$ cat src/rtl/delay_line_pkg.sv
// Shared types, default sizes and the delay clamp helper for the variable delay line.
package delay_line_pkg;

  typedef enum logic {
    RUN    = 1'b0,
    SETTLE = 1'b1
  } state_t;

  localparam int unsigned DEF_WIDTH     = 8;
  localparam int unsigned DEF_MAX_DELAY = 15;
  localparam int unsigned DEF_DLY_W     = 5;

  // Limit a requested delay to the largest selectable tap.
  function automatic int unsigned clamp_delay(input int unsigned d, input int unsigned max_d);
    return (d > max_d) ? max_d : d;
  endfunction

endpackage

$ cat src/rtl/delay_line_ctrl.sv
// Delay controller: active delay register, settle FSM/counter and clamp error pulse.
module delay_line_ctrl
  import delay_line_pkg::*;
#(
  parameter int unsigned MAX_DELAY = DEF_MAX_DELAY,
  parameter int unsigned DLY_W     = DEF_DLY_W
) (
  input  logic             clk_i,
  input  logic             rst_i,
  input  logic [DLY_W-1:0] delay_i,
  output logic [DLY_W-1:0] dly_q,
  output logic             settle_mask,
  output logic             cfg_err_o
);

  localparam logic [DLY_W-1:0] MAX_D = DLY_W'(MAX_DELAY);

  state_t           state_q;
  logic [DLY_W-1:0] cnt_q;
  logic [DLY_W-1:0] dnew;
  logic [DLY_W-1:0] cnt_ld;
  logic             change;
  logic             over;

  // Change detection; the mask covers the change edge itself plus the remaining settle cycles.
  always_comb begin
    over        = 1'b0;
    dnew        = '0;
    change      = 1'b0;
    cnt_ld      = '0;
    settle_mask = 1'b0;
    over        = (delay_i > MAX_D);
    dnew        = DLY_W'(clamp_delay(32'(delay_i), MAX_DELAY));
    change      = (dnew != dly_q);
    cnt_ld      = (dnew == '0) ? '0 : DLY_W'(dnew - DLY_W'(1));
    settle_mask = change | ((state_q == SETTLE) && (cnt_q != '0));
  end

  // Settle FSM: a change reloads the counter, RUN resumes once it has drained.
  always_ff @(posedge clk_i) begin
    if (!rst_i) begin
      state_q   <= RUN;
      dly_q     <= '0;
      cnt_q     <= '0;
      cfg_err_o <= 1'b0;
    end else begin
      cfg_err_o <= change & over;
      if (change) begin
        dly_q   <= dnew;
        cnt_q   <= cnt_ld;
        state_q <= SETTLE;
      end else begin
        case (state_q)
          SETTLE: begin
            if (cnt_q == '0) state_q <= RUN;
            else             cnt_q   <= DLY_W'(cnt_q - DLY_W'(1));
          end
          default: state_q <= RUN;
        endcase
      end
    end
  end

endmodule

$ cat src/rtl/delay_line_var.sv
// Variable-latency delay line: shift register, tap mux and registered outputs.
module delay_line_var
  import delay_line_pkg::*;
#(
  parameter int unsigned WIDTH     = DEF_WIDTH,
  parameter int unsigned MAX_DELAY = DEF_MAX_DELAY,
  parameter int unsigned DLY_W     = DEF_DLY_W
) (
  input  logic             clk_i,
  input  logic             rst_i,
  input  logic [WIDTH-1:0] data_i,
  input  logic             valid_i,
  input  logic [DLY_W-1:0] delay_i,
  output logic [WIDTH-1:0] data_o,
  output logic             valid_o,
  output logic             settling_o,
  output logic             cfg_err_o
);

  logic [WIDTH-1:0]     sr_data [MAX_DELAY];
  logic [MAX_DELAY-1:0] sr_valid;
  logic [DLY_W-1:0]     dly_q;
  logic                 settle_mask;
  logic [WIDTH-1:0]     tap_data;
  logic                 tap_valid;

  delay_line_ctrl #(
    .MAX_DELAY (MAX_DELAY),
    .DLY_W     (DLY_W)
  ) u_ctrl (
    .clk_i       (clk_i),
    .rst_i       (rst_i),
    .delay_i     (delay_i),
    .dly_q       (dly_q),
    .settle_mask (settle_mask),
    .cfg_err_o   (cfg_err_o)
  );

  // Free-running shift register; entry k holds the sample from k+1 cycles ago.
  always_ff @(posedge clk_i) begin
    if (!rst_i) begin
      for (int unsigned k = 0; k < MAX_DELAY; k++) sr_data[k] <= '0;
      sr_valid <= '0;
    end else begin
      sr_data[0]  <= data_i;
      sr_valid[0] <= valid_i;
      for (int unsigned k = 1; k < MAX_DELAY; k++) begin
        sr_data[k]  <= sr_data[k-1];
        sr_valid[k] <= sr_valid[k-1];
      end
    end
  end

  // Tap select: zero delay bypasses the register chain.
  always_comb begin
    tap_data  = data_i;
    tap_valid = valid_i;
    for (int unsigned k = 0; k < MAX_DELAY; k++) begin
      if (dly_q == DLY_W'(k + 1)) begin
        tap_data  = sr_data[k];
        tap_valid = sr_valid[k];
      end
    end
  end

  // Output registers; data passes through while valid is masked during settle.
  always_ff @(posedge clk_i) begin
    if (!rst_i) begin
      data_o     <= '0;
      valid_o    <= 1'b0;
      settling_o <= 1'b0;
    end else begin
      data_o     <= tap_data;
      valid_o    <= tap_valid & ~settle_mask;
      settling_o <= settle_mask;
    end
  end

endmodule

$ cat config.mk
export PLATFORM = ihp-sg13g2
export DESIGN_NAME = delay_line_var
export DESIGN_NICKNAME = d
export VERILOG_FILES = /design/src/rtl/delay_line_pkg.sv /design/src/rtl/delay_line_ctrl.sv /design/src/rtl/delay_line_var.sv
export SDC_FILE = /design/constraint.sdc
export NUM_CORES = 1
export LEC_CHECK = 0
export BUFFER_PORTS_ARGS = -buffer_cell sg13g2_buf_2
export CORE_MARGIN = 20
export CORE_UTILIZATION = 29
export CTS_BUF_LIST = sg13g2_buf_4
export DETAILED_ROUTE_END_ITERATION = 7
export PLACE_DENSITY = 0.49
export SLEW_MARGIN = 5
export SYNTH_ARGS = -nofsm -noshare
export SYNTH_HDL_FRONTEND = slang
export SYNTH_SLANG_ARGS = --single-unit
$ cat constraint.sdc
create_clock -name clk_i -period 1.3 [get_ports clk_i]
set_input_delay 0.195 -clock clk_i [delete_from_list [all_inputs] [get_ports clk_i]]
set_output_delay 0.195 -clock clk_i [all_outputs]
set_load 0.005 [all_outputs]
==> results by group, run 1 <==
Outcome
  – Status: finished, violations left
  – Failing checks: fanout limit

STA
  – Worst-Margin Slew: 0.2655 ns
  – Hold Fails Final Rpt: 0
  – Clock skew: 0.01246 ns
  – Setup violations, final: 0
  – Max-slew violation count: 0
  – Worst slew margin: 89.41%
  – Fmax: 0.7984 GHz
  – Final worst-path cycle share: 96.34%
  – Post-layout min period: around 1.3 ns
  – Max-fanout violation count: 1
  – Setup TNS: 0 ns

Critical path
  – CP max FO: 8
  – CP endpoint kind: register
  – Crit path cell chain: buf_8 -> buf_2 -> buf_8 -> buf_8 -> mux2_1 -> a22oi_1 -> a21oi_1 -> o21ai_1 -> nand2_1
  – Arr. time, crit path: approximately 1.5 ns
  – Buf+Inv Stages, Crit Path: 4
  – Slowest stage cell, crit path: dfrbpq_2
  – Most used cell, CP: buf_8
  – Req. time, crit path: approximately 1.6 ns
  – Worst Setup Path Type: reg2reg
  – CP Launch Type: register
  – CP top delay family: buffers and inverters
  – CP peak stage delay: between 0.2 and 0.25 ns

Die
  – Die H: between 200 and 300 µm
  – Site Rows: 55
  – Area of the die: about 64000 µm²
  – Tap Count: 0
  – Io pins: 27
  – Chip width: around 250 µm
  – Area of the core: ~44000 µm²
  – Initial Utilization: 29.77%

Final layout
  – Share of layout cells above drive strength 1: roughly 15%
  – Commonest non-fill, non-tap cell in the layout: tiehi
  – Final std cells w/o fill: slightly below 1000
  – # diodes: 0
  – Commonest non-fill, non-tap cells in the layout: tiehi, dfrbpq_1, and2_1, o21ai_1, buf_1
  – Final #Nets: between 1000 and 1500
  – FILL cells: roughly 2900
  – Area grow syn2layout: 20.14%

Logic synthesis
  – Syn avg cell area: between 15 and 20 µm²
  – Main combinational cell family by area after synthesis: simple AND/OR/NAND/NOR gates
  – Cell Area, Synth: about 13000 µm²
  – Post-synthesis mux area share: between 4 and 5%
  – Yosys warnings: 2
  – XOR/XNOR Fraction of Synth Area: less than 1%
  – Compound-gate portion of the synthesized area: 12.46%
  – Simple-gate area share of the yosys netlist: a little under a fifth
  – Register area share after synthesis: about 58%
  – Post-synthesis instance total: a little under 700
  – Post-synth cell types: 36
  – Register bit total from synthesis: around 160

Power and ir drop
  – Sequential Power Share: roughly two thirds
  – Comb power frac: roughly 7.5%
  – Net Sw Power: ~1.7 mW
  – Clock power frac: between 20% and 30%
  – Max rail drop VDD: 0.005240 V
  – Internal Power: 8.253 mW
  – Sw Ratio: ~17%
  – Pwr dens: 628.4 nW/µm²
  – Final Power: ~10 mW
  – Total leakage power: about 1800 nW

GRT
  – Total track usage: 5.196%
  – Global-route wire length before repair: between 30 and 40 mm
  – Number of global-route vias before repair: between 5000 and 6000
  – Pin count of the biggest net entering global routing: 17
  – Grt total ovfl: 0
  – Antenna violations before repair: 0

Clocking
  – Clock latency on the worst-skew pair: 0.40 ns
  – Total CTS buffers: a little under 50
  – CTS Buffer Depth: 3
  – Clock-pin slew on the worst setup and hold paths: ~0.04 ns
  – CTS tree: done
  – Htree depth: 5
  – Clk sinks: around 160
  – Clk root buf: buf_4

Placed design
  – Inst Count DP: ~920
  – I/O Buffers: 26
  – DP HPWL: approximately 19 mm
  – Gpl congestion: slightly below 0.5

Routing
  – Antenna violation net count after detailed routing: 0
  – DRC: 0
  – Drt wl/cell: between 20 and 25 µm
  – Pre-Repair DR Iteration Count: 4
  – Routed wire length: approximately 25 mm
  – Initial DRC Count: approximately 210
  – DR vias/cell: 5.337
  – Vias post-DR: 5300

Min path
  – Type of the worst min-delay path: in2reg

Flow run
  – Max cap viols: 0
-- synth_stat cells --
library cell / instances / area share [%]
nand2_2: 2 / 0.17
a22oi_1: 34 / 2.8
buf_16: 2 / 0.69
nand4_1: 1 / 0.083
a21o_1: 13 / 1.3
nor3_2: 2 / 0.25
mux2_1: 15 / 2.1
xnor2_1: 1 / 0.11
nand3_1: 18 / 1.2
a21oi_1: 25 / 1.7
nand2b_1: 14 / 0.97
and3_1: 3 / 0.29
nor2_2: 6 / 0.50
inv_1: 30 / 1.2
inv_4: 1 / 0.083
buf_8: 10 / 1.8
nor3_1: 12 / 0.83
nor4_2: 1 / 0.17
and4_1: 1 / 0.11
o21ai_1: 68 / 4.7
nor2_1: 30 / 1.7
nand2_1: 17 / 0.94
mux4_1: 7 / 2.0
buf_2: 12 / 0.83
nor2b_2: 5 / 0.48
or2_1: 11 / 0.76
buf_4: 6 / 0.66
nor2b_1: 11 / 0.76
tiehi: 1 / 0.055
dfrbpq_1: 155 / 58
a221oi_1: 18 / 2.0
nand3b_1: 2 / 0.19
or4_1: 2 / 0.22
and2_1: 135 / 9.3
xor2_1: 1 / 0.11
buf_1: 23 / 1.3
-- worst reg2reg max path, stage by stage, from the launching register on --
cell      delay (ns)
dfrbpq_2        0.21
buf_8           0.09
buf_2           0.10
buf_8           0.09
buf_8           0.07
mux2_1          0.16
a22oi_1         0.09
a21oi_1         0.09
o21ai_1         0.15
nand2_1         0.08
-- kinds of logic (layout without fill, tap and decap cells) --
group                     Yosys count  count (layout)
xor gates and xnor gates            2               2
muxes                              22              22
DFF                               155             155
other                               1             155
and+or+nand+nor                   273             273
AOI/OAI and AO/OA                 158             158
buffers and inverters              84             228
-- metal layers --
layer | share of wire [%] | wire, µm | up-vias | global-route usage (%)
Metal3 | 46 | 11170 | 80 | 8.819
Metal1 | - | - | 2941 | -
Metal2 | 52 | 12860 | 2276 | 12.30
Metal5 | 0.21 | 52 | - | 0
Metal4 | 1.7 | 420 | 3 | 0
-- cell type report --
type	instances	area, µm²	share of cell area [%]
sequential	155	7601	48.07
multi-input combinational	455	4705	29.76
timing repair buffer	143	1468	9.284
tie	155	1125	7.115
clock buffer	49	711.2	4.499
inverter	31	174.2	1.102
clock inverter	5	27.22	0.1721
-- registers in the layout, indices dropped and copies added, names as in the netlist --
name and count:
data_o 8, sr_data 120, u_ctrl.cfg_err_o 1, u_ctrl.state_q 1, sr_valid 15, u_ctrl.cnt_q 5
u_ctrl.dly_q 4, valid_o 1
-- through the flow --
step | utilization, % | setup slack [ns] | cell area, µm² | hold slack [ns]
2_1_floorplan | - | 0.2355 | 14280 | 0.2522
3_3_place_gp | 33.52 | -0.06510 | 14820 | 0.2560
3_5_place_dp | 33.52 | -0.05278 | 14820 | 0.2575
4_1_cts | 35.51 | 0.006251 | 15700 | 0.03136
5_1_grt | 35.76 | -0.01679 | 15810 | 0.02199
6_report | 35.76 | 0.04753 | 15810 | 0.04713
-- power groups by stage --
stage / Clock [mW] / Sequential (mW) / Combinational [mW]
after global placement: 0 / 6.65 / 0.722
final: 2.61 / 6.57 / 0.749
after floorplan: 0 / 6.63 / 0.508
after CTS: 2.69 / 6.57 / 0.738
after global routing: 2.90 / 6.57 / 0.835
after detailed placement: 0 / 6.65 / 0.718
-- repair_timing --
action	in CTS	in global routing
setup endpoints to repair	4	14
setup buffers	0	8
endpoints found under the hold margin	8	0
pin swaps	1	6
resized for setup	5	13
hold buffers	8	0
-- worst paths after layout --
kind / from / depth (start not counted) / slack (ns) / to
setup / recovery: u_ctrl.dly_q[0] / 9 / 0.05 / data_o[5]
hold / removal: data_i[6] / 3 / 0.05 / sr_data[0][6]
setup reg to reg: u_ctrl.dly_q[0] / 9 / 0.05 / data_o[5]
hold reg to reg: sr_data[0][45] / 1 / 0.27 / sr_data[0][53]
(Power assumes the default switching activity.)
==> inputs of run 2 (changes only) <==
--- a/config.mk
+++ b/config.mk
@@ -5,6 +5,7 @@
 export SDC_FILE = /design/constraint.sdc
 export NUM_CORES = 1
 export LEC_CHECK = 0
+export ABC_AREA = 1
 export BUFFER_PORTS_ARGS = -buffer_cell sg13g2_buf_2
 export CORE_MARGIN = 20
 export CORE_UTILIZATION = 29
==> run 2 against run 1 <==
  * The run ends with fanout limit, setup timing unresolved
  * Synthesized area rose by 3.4%
  * Cell count grew 24%
  * Cell area grew 7.9%
  * Critical path depth up 14
  * Flip-flop and latch count did not move
  * Synthesized cell count grew 28%
  * Worst hold slack got worse by 0.016 ns
  * Largest power group unchanged
  * Global-route usage decreased by 0.73 points
  * Via count is 3.8% higher
  * Clock-buffer cell count did not move
==> results by group, run 2 <==
Die
  – Area of the core: 45720 µm² (was 44210 µm²)
  – Area of the die: 65860 µm² (was 64020 µm²)
  – Die H: 256.6 µm (was 253.0 µm)
  – Site Rows: 56 (was 55)
  – Chip width: 256.6 µm (was 253.0 µm)
  – Io pins: 27 (unchanged)
  – Tap Count: 0 (unchanged)
  – Initial Utilization: 29.77% (about the same)

STA
  – Hold slack: 0.03066 ns (was 0.04713 ns)
  – Max-slew violation count: 0 (unchanged)
  – Final worst-path cycle share: 117.8% (was 96.34%)
  – Worst slew margin: 92.50% (was 89.41%)
  – Post-layout min period: 1.531 ns (was 1.252 ns)
  – Setup violations, final: 9 (was 0)
  – RSZ-0062 raised after global routing: true
  – Hold Fails Final Rpt: 0 (unchanged)
  – Clock skew: 0.007063 ns (was 0.01246 ns)
  – Final worst slack: -0.2311 ns (was 0.04753 ns)
  – Fmax: 0.6531 GHz (was 0.7984 GHz)
  – Worst-Margin Slew: 0.1881 ns (was 0.2655 ns)
  – Max-fanout violation count: 1 (unchanged)

Critical path
  – Flop-to-flop setup slack: -0.23 ns (was 0.05 ns)
  – CP max FO: 8 (unchanged)
  – Req. time, crit path: 1.56 ns (was 1.57 ns)
  – CP endpoint kind: register (unchanged)
  – CP Launch Type: register (unchanged)
  – Worst Setup Path Type: reg2reg (unchanged)
  – Arr. time, crit path: 1.79 ns (was 1.52 ns)

GRT
  – Global-route wire length before repair: 34.87 mm (was 38.53 mm)
  – Pin count of the biggest net entering global routing: 17 (unchanged)
  – Number of global-route vias before repair: 5705 (was 5786)
  – Total track usage: 4.466% (was 5.196%)
  – Grt total ovfl: 0 (unchanged)
  – Antenna violations before repair: 0 (unchanged)

Power and ir drop
  – Final Power: 10.02 mW (was 9.935 mW)
  – Pwr dens: 587.1 nW/µm² (was 628.4 nW/µm²)
  – Total leakage power: 1858 nW (was 1830 nW)
  – Max rail drop VDD: 0.007562 V (was 0.005240 V)

Final layout
  – Biggest regs: sr_data (120), sr_valid (15), data_o (8) (unchanged)
  – Share of layout cells above drive strength 1: 23.72% (was 14.50%)
  – Area grow syn2layout: 25.34% (was 20.14%)
  – Max reg flops: 120 (unchanged)
  – Final non-filler cell area: 17060 µm² (was 15810 µm²)
  – Biggest register: sr_data (unchanged)
  – Commonest non-fill, non-tap cells in the layout: inv_1, nand2_1, tiehi, dfrbpq_1, nand2_2 (was tiehi, dfrbpq_1, and2_1, o21ai_1, buf_1)
  – Commonest non-fill, non-tap cell in the layout: inv_1 (was tiehi)
  – # diodes: 0 (unchanged)
  – Final #Nets: 1247 (was 1006)

Clocking
  – CTS tree: done (unchanged)
  – Total CTS buffers: 49 (unchanged)
  – Clock-pin slew on the worst setup and hold paths: 0.04 ns (about the same)
  – Clock latency on the worst-skew pair: 0.38 ns (was 0.40 ns)
  – Htree depth: 5 (unchanged)
  – Clk sinks: 155 (unchanged)
  – Clk root buf: buf_4 (unchanged)
  – CTS Buffer Depth: 3 (unchanged)

Logic synthesis
  – XOR/XNOR Fraction of Synth Area: 0.5333% (was 0.2206%)
  – Top-count cell post-synth: nand2_1 (was dfrbpq_1)
  – Cell type with the largest total area after synthesis: dfrbpq_1 (unchanged)
  – Register bit total from synthesis: 155 (unchanged)
  – Post-synthesis instance total: 893 (was 695)
  – Commonest cells in the netlist: nand2_1, inv_1, dfrbpq_1, a21oi_1, nand2_2 (was dfrbpq_1, and2_1, o21ai_1, a22oi_1)
  – Main combinational cell family by area after synthesis: simple AND/OR/NAND/NOR gates (unchanged)
  – Post-synth cell types: 29 (was 36)
  – Yosys warnings: 2 (unchanged)
  – Register area share after synthesis: 55.79% (was 57.71%)
  – Syn avg cell area: 15.24 µm² (was 18.94 µm²)
  – Compound-gate portion of the synthesized area: 8.359% (was 12.46%)
  – Cell Area, Synth: 13610 µm² (was 13160 µm²)
  – Simple-gate area share of the yosys netlist: 22.48% (was 18.90%)
  – Synth top area share: 55.79% (was 57.71%)
  – Main synth FF type: dfrbpq_1 (unchanged)
  – Top cells by area, synth: dfrbpq_1, nand2_1, inv_1 (was dfrbpq_1, and2_1, o21ai_1)
  – Post-synthesis mux area share: 0% (was 4.095%)

Placed design
  – I/O Buffers: 26 (unchanged)
  – Area post-placement: 15650 µm² (was 14820 µm²)
  – Gpl congestion: 0.4650 (was 0.4900)
  – DP HPWL: 15.91 mm (was 18.50 mm)

Routing
  – Routed wire length: 21.25 mm (was 24.51 mm)
  – Drt wl/cell: 17.21 µm (was 24.68 µm)
  – Antenna violation net count after detailed routing: 0 (unchanged)
  – DR vias/cell: 4.453 (was 5.337)
  – DRC: 0 (unchanged)
  – Pre-Repair DR Iteration Count: 4 (unchanged)
  – Vias post-DR: 5499 (was 5300)
  – Initial DRC Count: 183 (was 213)

Flow run
  – Max cap viols: 0 (unchanged)

Min path
  – Type of the worst min-delay path: in2reg (unchanged)

Outcome
  – Failing checks: fanout limit, setup timing (was fanout limit)
  – Status: finished, violations left (unchanged)
## run 2: cell types whose count changed in the layout (fill, tap and decap cells not counted), sizes merged, moves of 34 or more
| cell | before | now |
|---|---|---|
| a22oi | 34 | 0 |
| and2 | 135 | 0 |
| inv | 36 | 204 |
| nand2 | 19 | 285 |
| a21oi | 25 | 98 |
| o21ai | 68 | 22 |
## run 2: cells by family (layout without fill, tap and decap cells)
| family | Yosys count | count (layout) |
|---|---|---|
| XOR/XNOR | 5 | 5 |
| AO/OA/AOI/OAI | 120 | 120 |
| AND/OR/NAND/NOR | 375 | 375 |
| flip-flops | 155 | 155 |
| other | 1 | 155 |
| buffers and inverters | 237 | 425 |
## run 2: stage by stage
| step | worst slack [ns] | util (%) | cells | setup TNS (ns) |
|---|---|---|---|---|
| detailed placement | -0.3538 | 34.22 | 1155 | -2.703 |
| floorplan | -0.02938 | - | 1047 | -0.1638 |
| global route | -0.3739 | 37.31 | 1235 | -3.047 |
| finish | -0.2311 | 37.31 | 1235 | -1.804 |
| global placement | -0.3230 | 34.22 | 1155 | -2.484 |
| CTS | -0.2587 | 36.57 | 1220 | -2.063 |
## run 2: final timing paths
kind                            depth (start not counted)             to       startpoint
worst max-delay path                                   23      data_o[6]  u_ctrl.dly_q[2]
worst max register to register                         23      data_o[6]  u_ctrl.dly_q[2]
worst min register to register                          2  sr_data[1][0]   sr_data[0][56]
worst min-delay path                                    4  sr_data[0][3]        data_i[3]
## run 2: layout make-up
cell class | count | area [µm²]
clock inverter | 6 | 32.66
tie | 155 | 1125
sequential | 155 | 7601
timing repair buffer | 172 | 1914
fill | 3013 | 28660
clock buffer | 49 | 711.2
multi-input combinational | 500 | 4567
inverter | 198 | 1109
## run 2: repair_timing
action	in CTS	in global routing
gates resized for setup	51	46
hold buffers	6	2
endpoints found under the hold margin	6	2
setup buffers	5	14
pin swaps	15	17
endpoints found under the setup margin	9	12
## run 2: critical path: stages, from the launching register on
cell,delay [ns]
dfrbpq_2,0.20
nor2_2,0.12
inv_4,0.05
nor2_2,0.07
buf_8,0.10
inv_8,0.03
buf_8,0.07
nand3_1,0.04
nand2_1,0.07
nand2_2,0.05
nand2_2,0.05
nand2_2,0.04
nand2_2,0.05
nand2_2,0.03
nand2_2,0.04
nand2_2,0.04
nand2_2,0.05
nand2_2,0.04
nand2_2,0.05
nand2_2,0.03
nand2_2,0.05
nand2_2,0.04
nand2_2,0.05
a21oi_2,0.05
## run 2: power by group
group          switching [mW]  internal, mW
clock                    1.20          1.39
sequential             0.0314          6.55
combinational           0.490         0.355
total                    1.72          8.29
## run 2: layer usage
layer | track usage, % | vias to the layer above | routed length (µm)
Metal5 | 0 | - | 0
Metal4 | 0 | 0 | 109
Metal3 | 6.986 | 29 | 8720
Metal2 | 11.34 | 2159 | 12420
Metal1 | - | 3311 | -
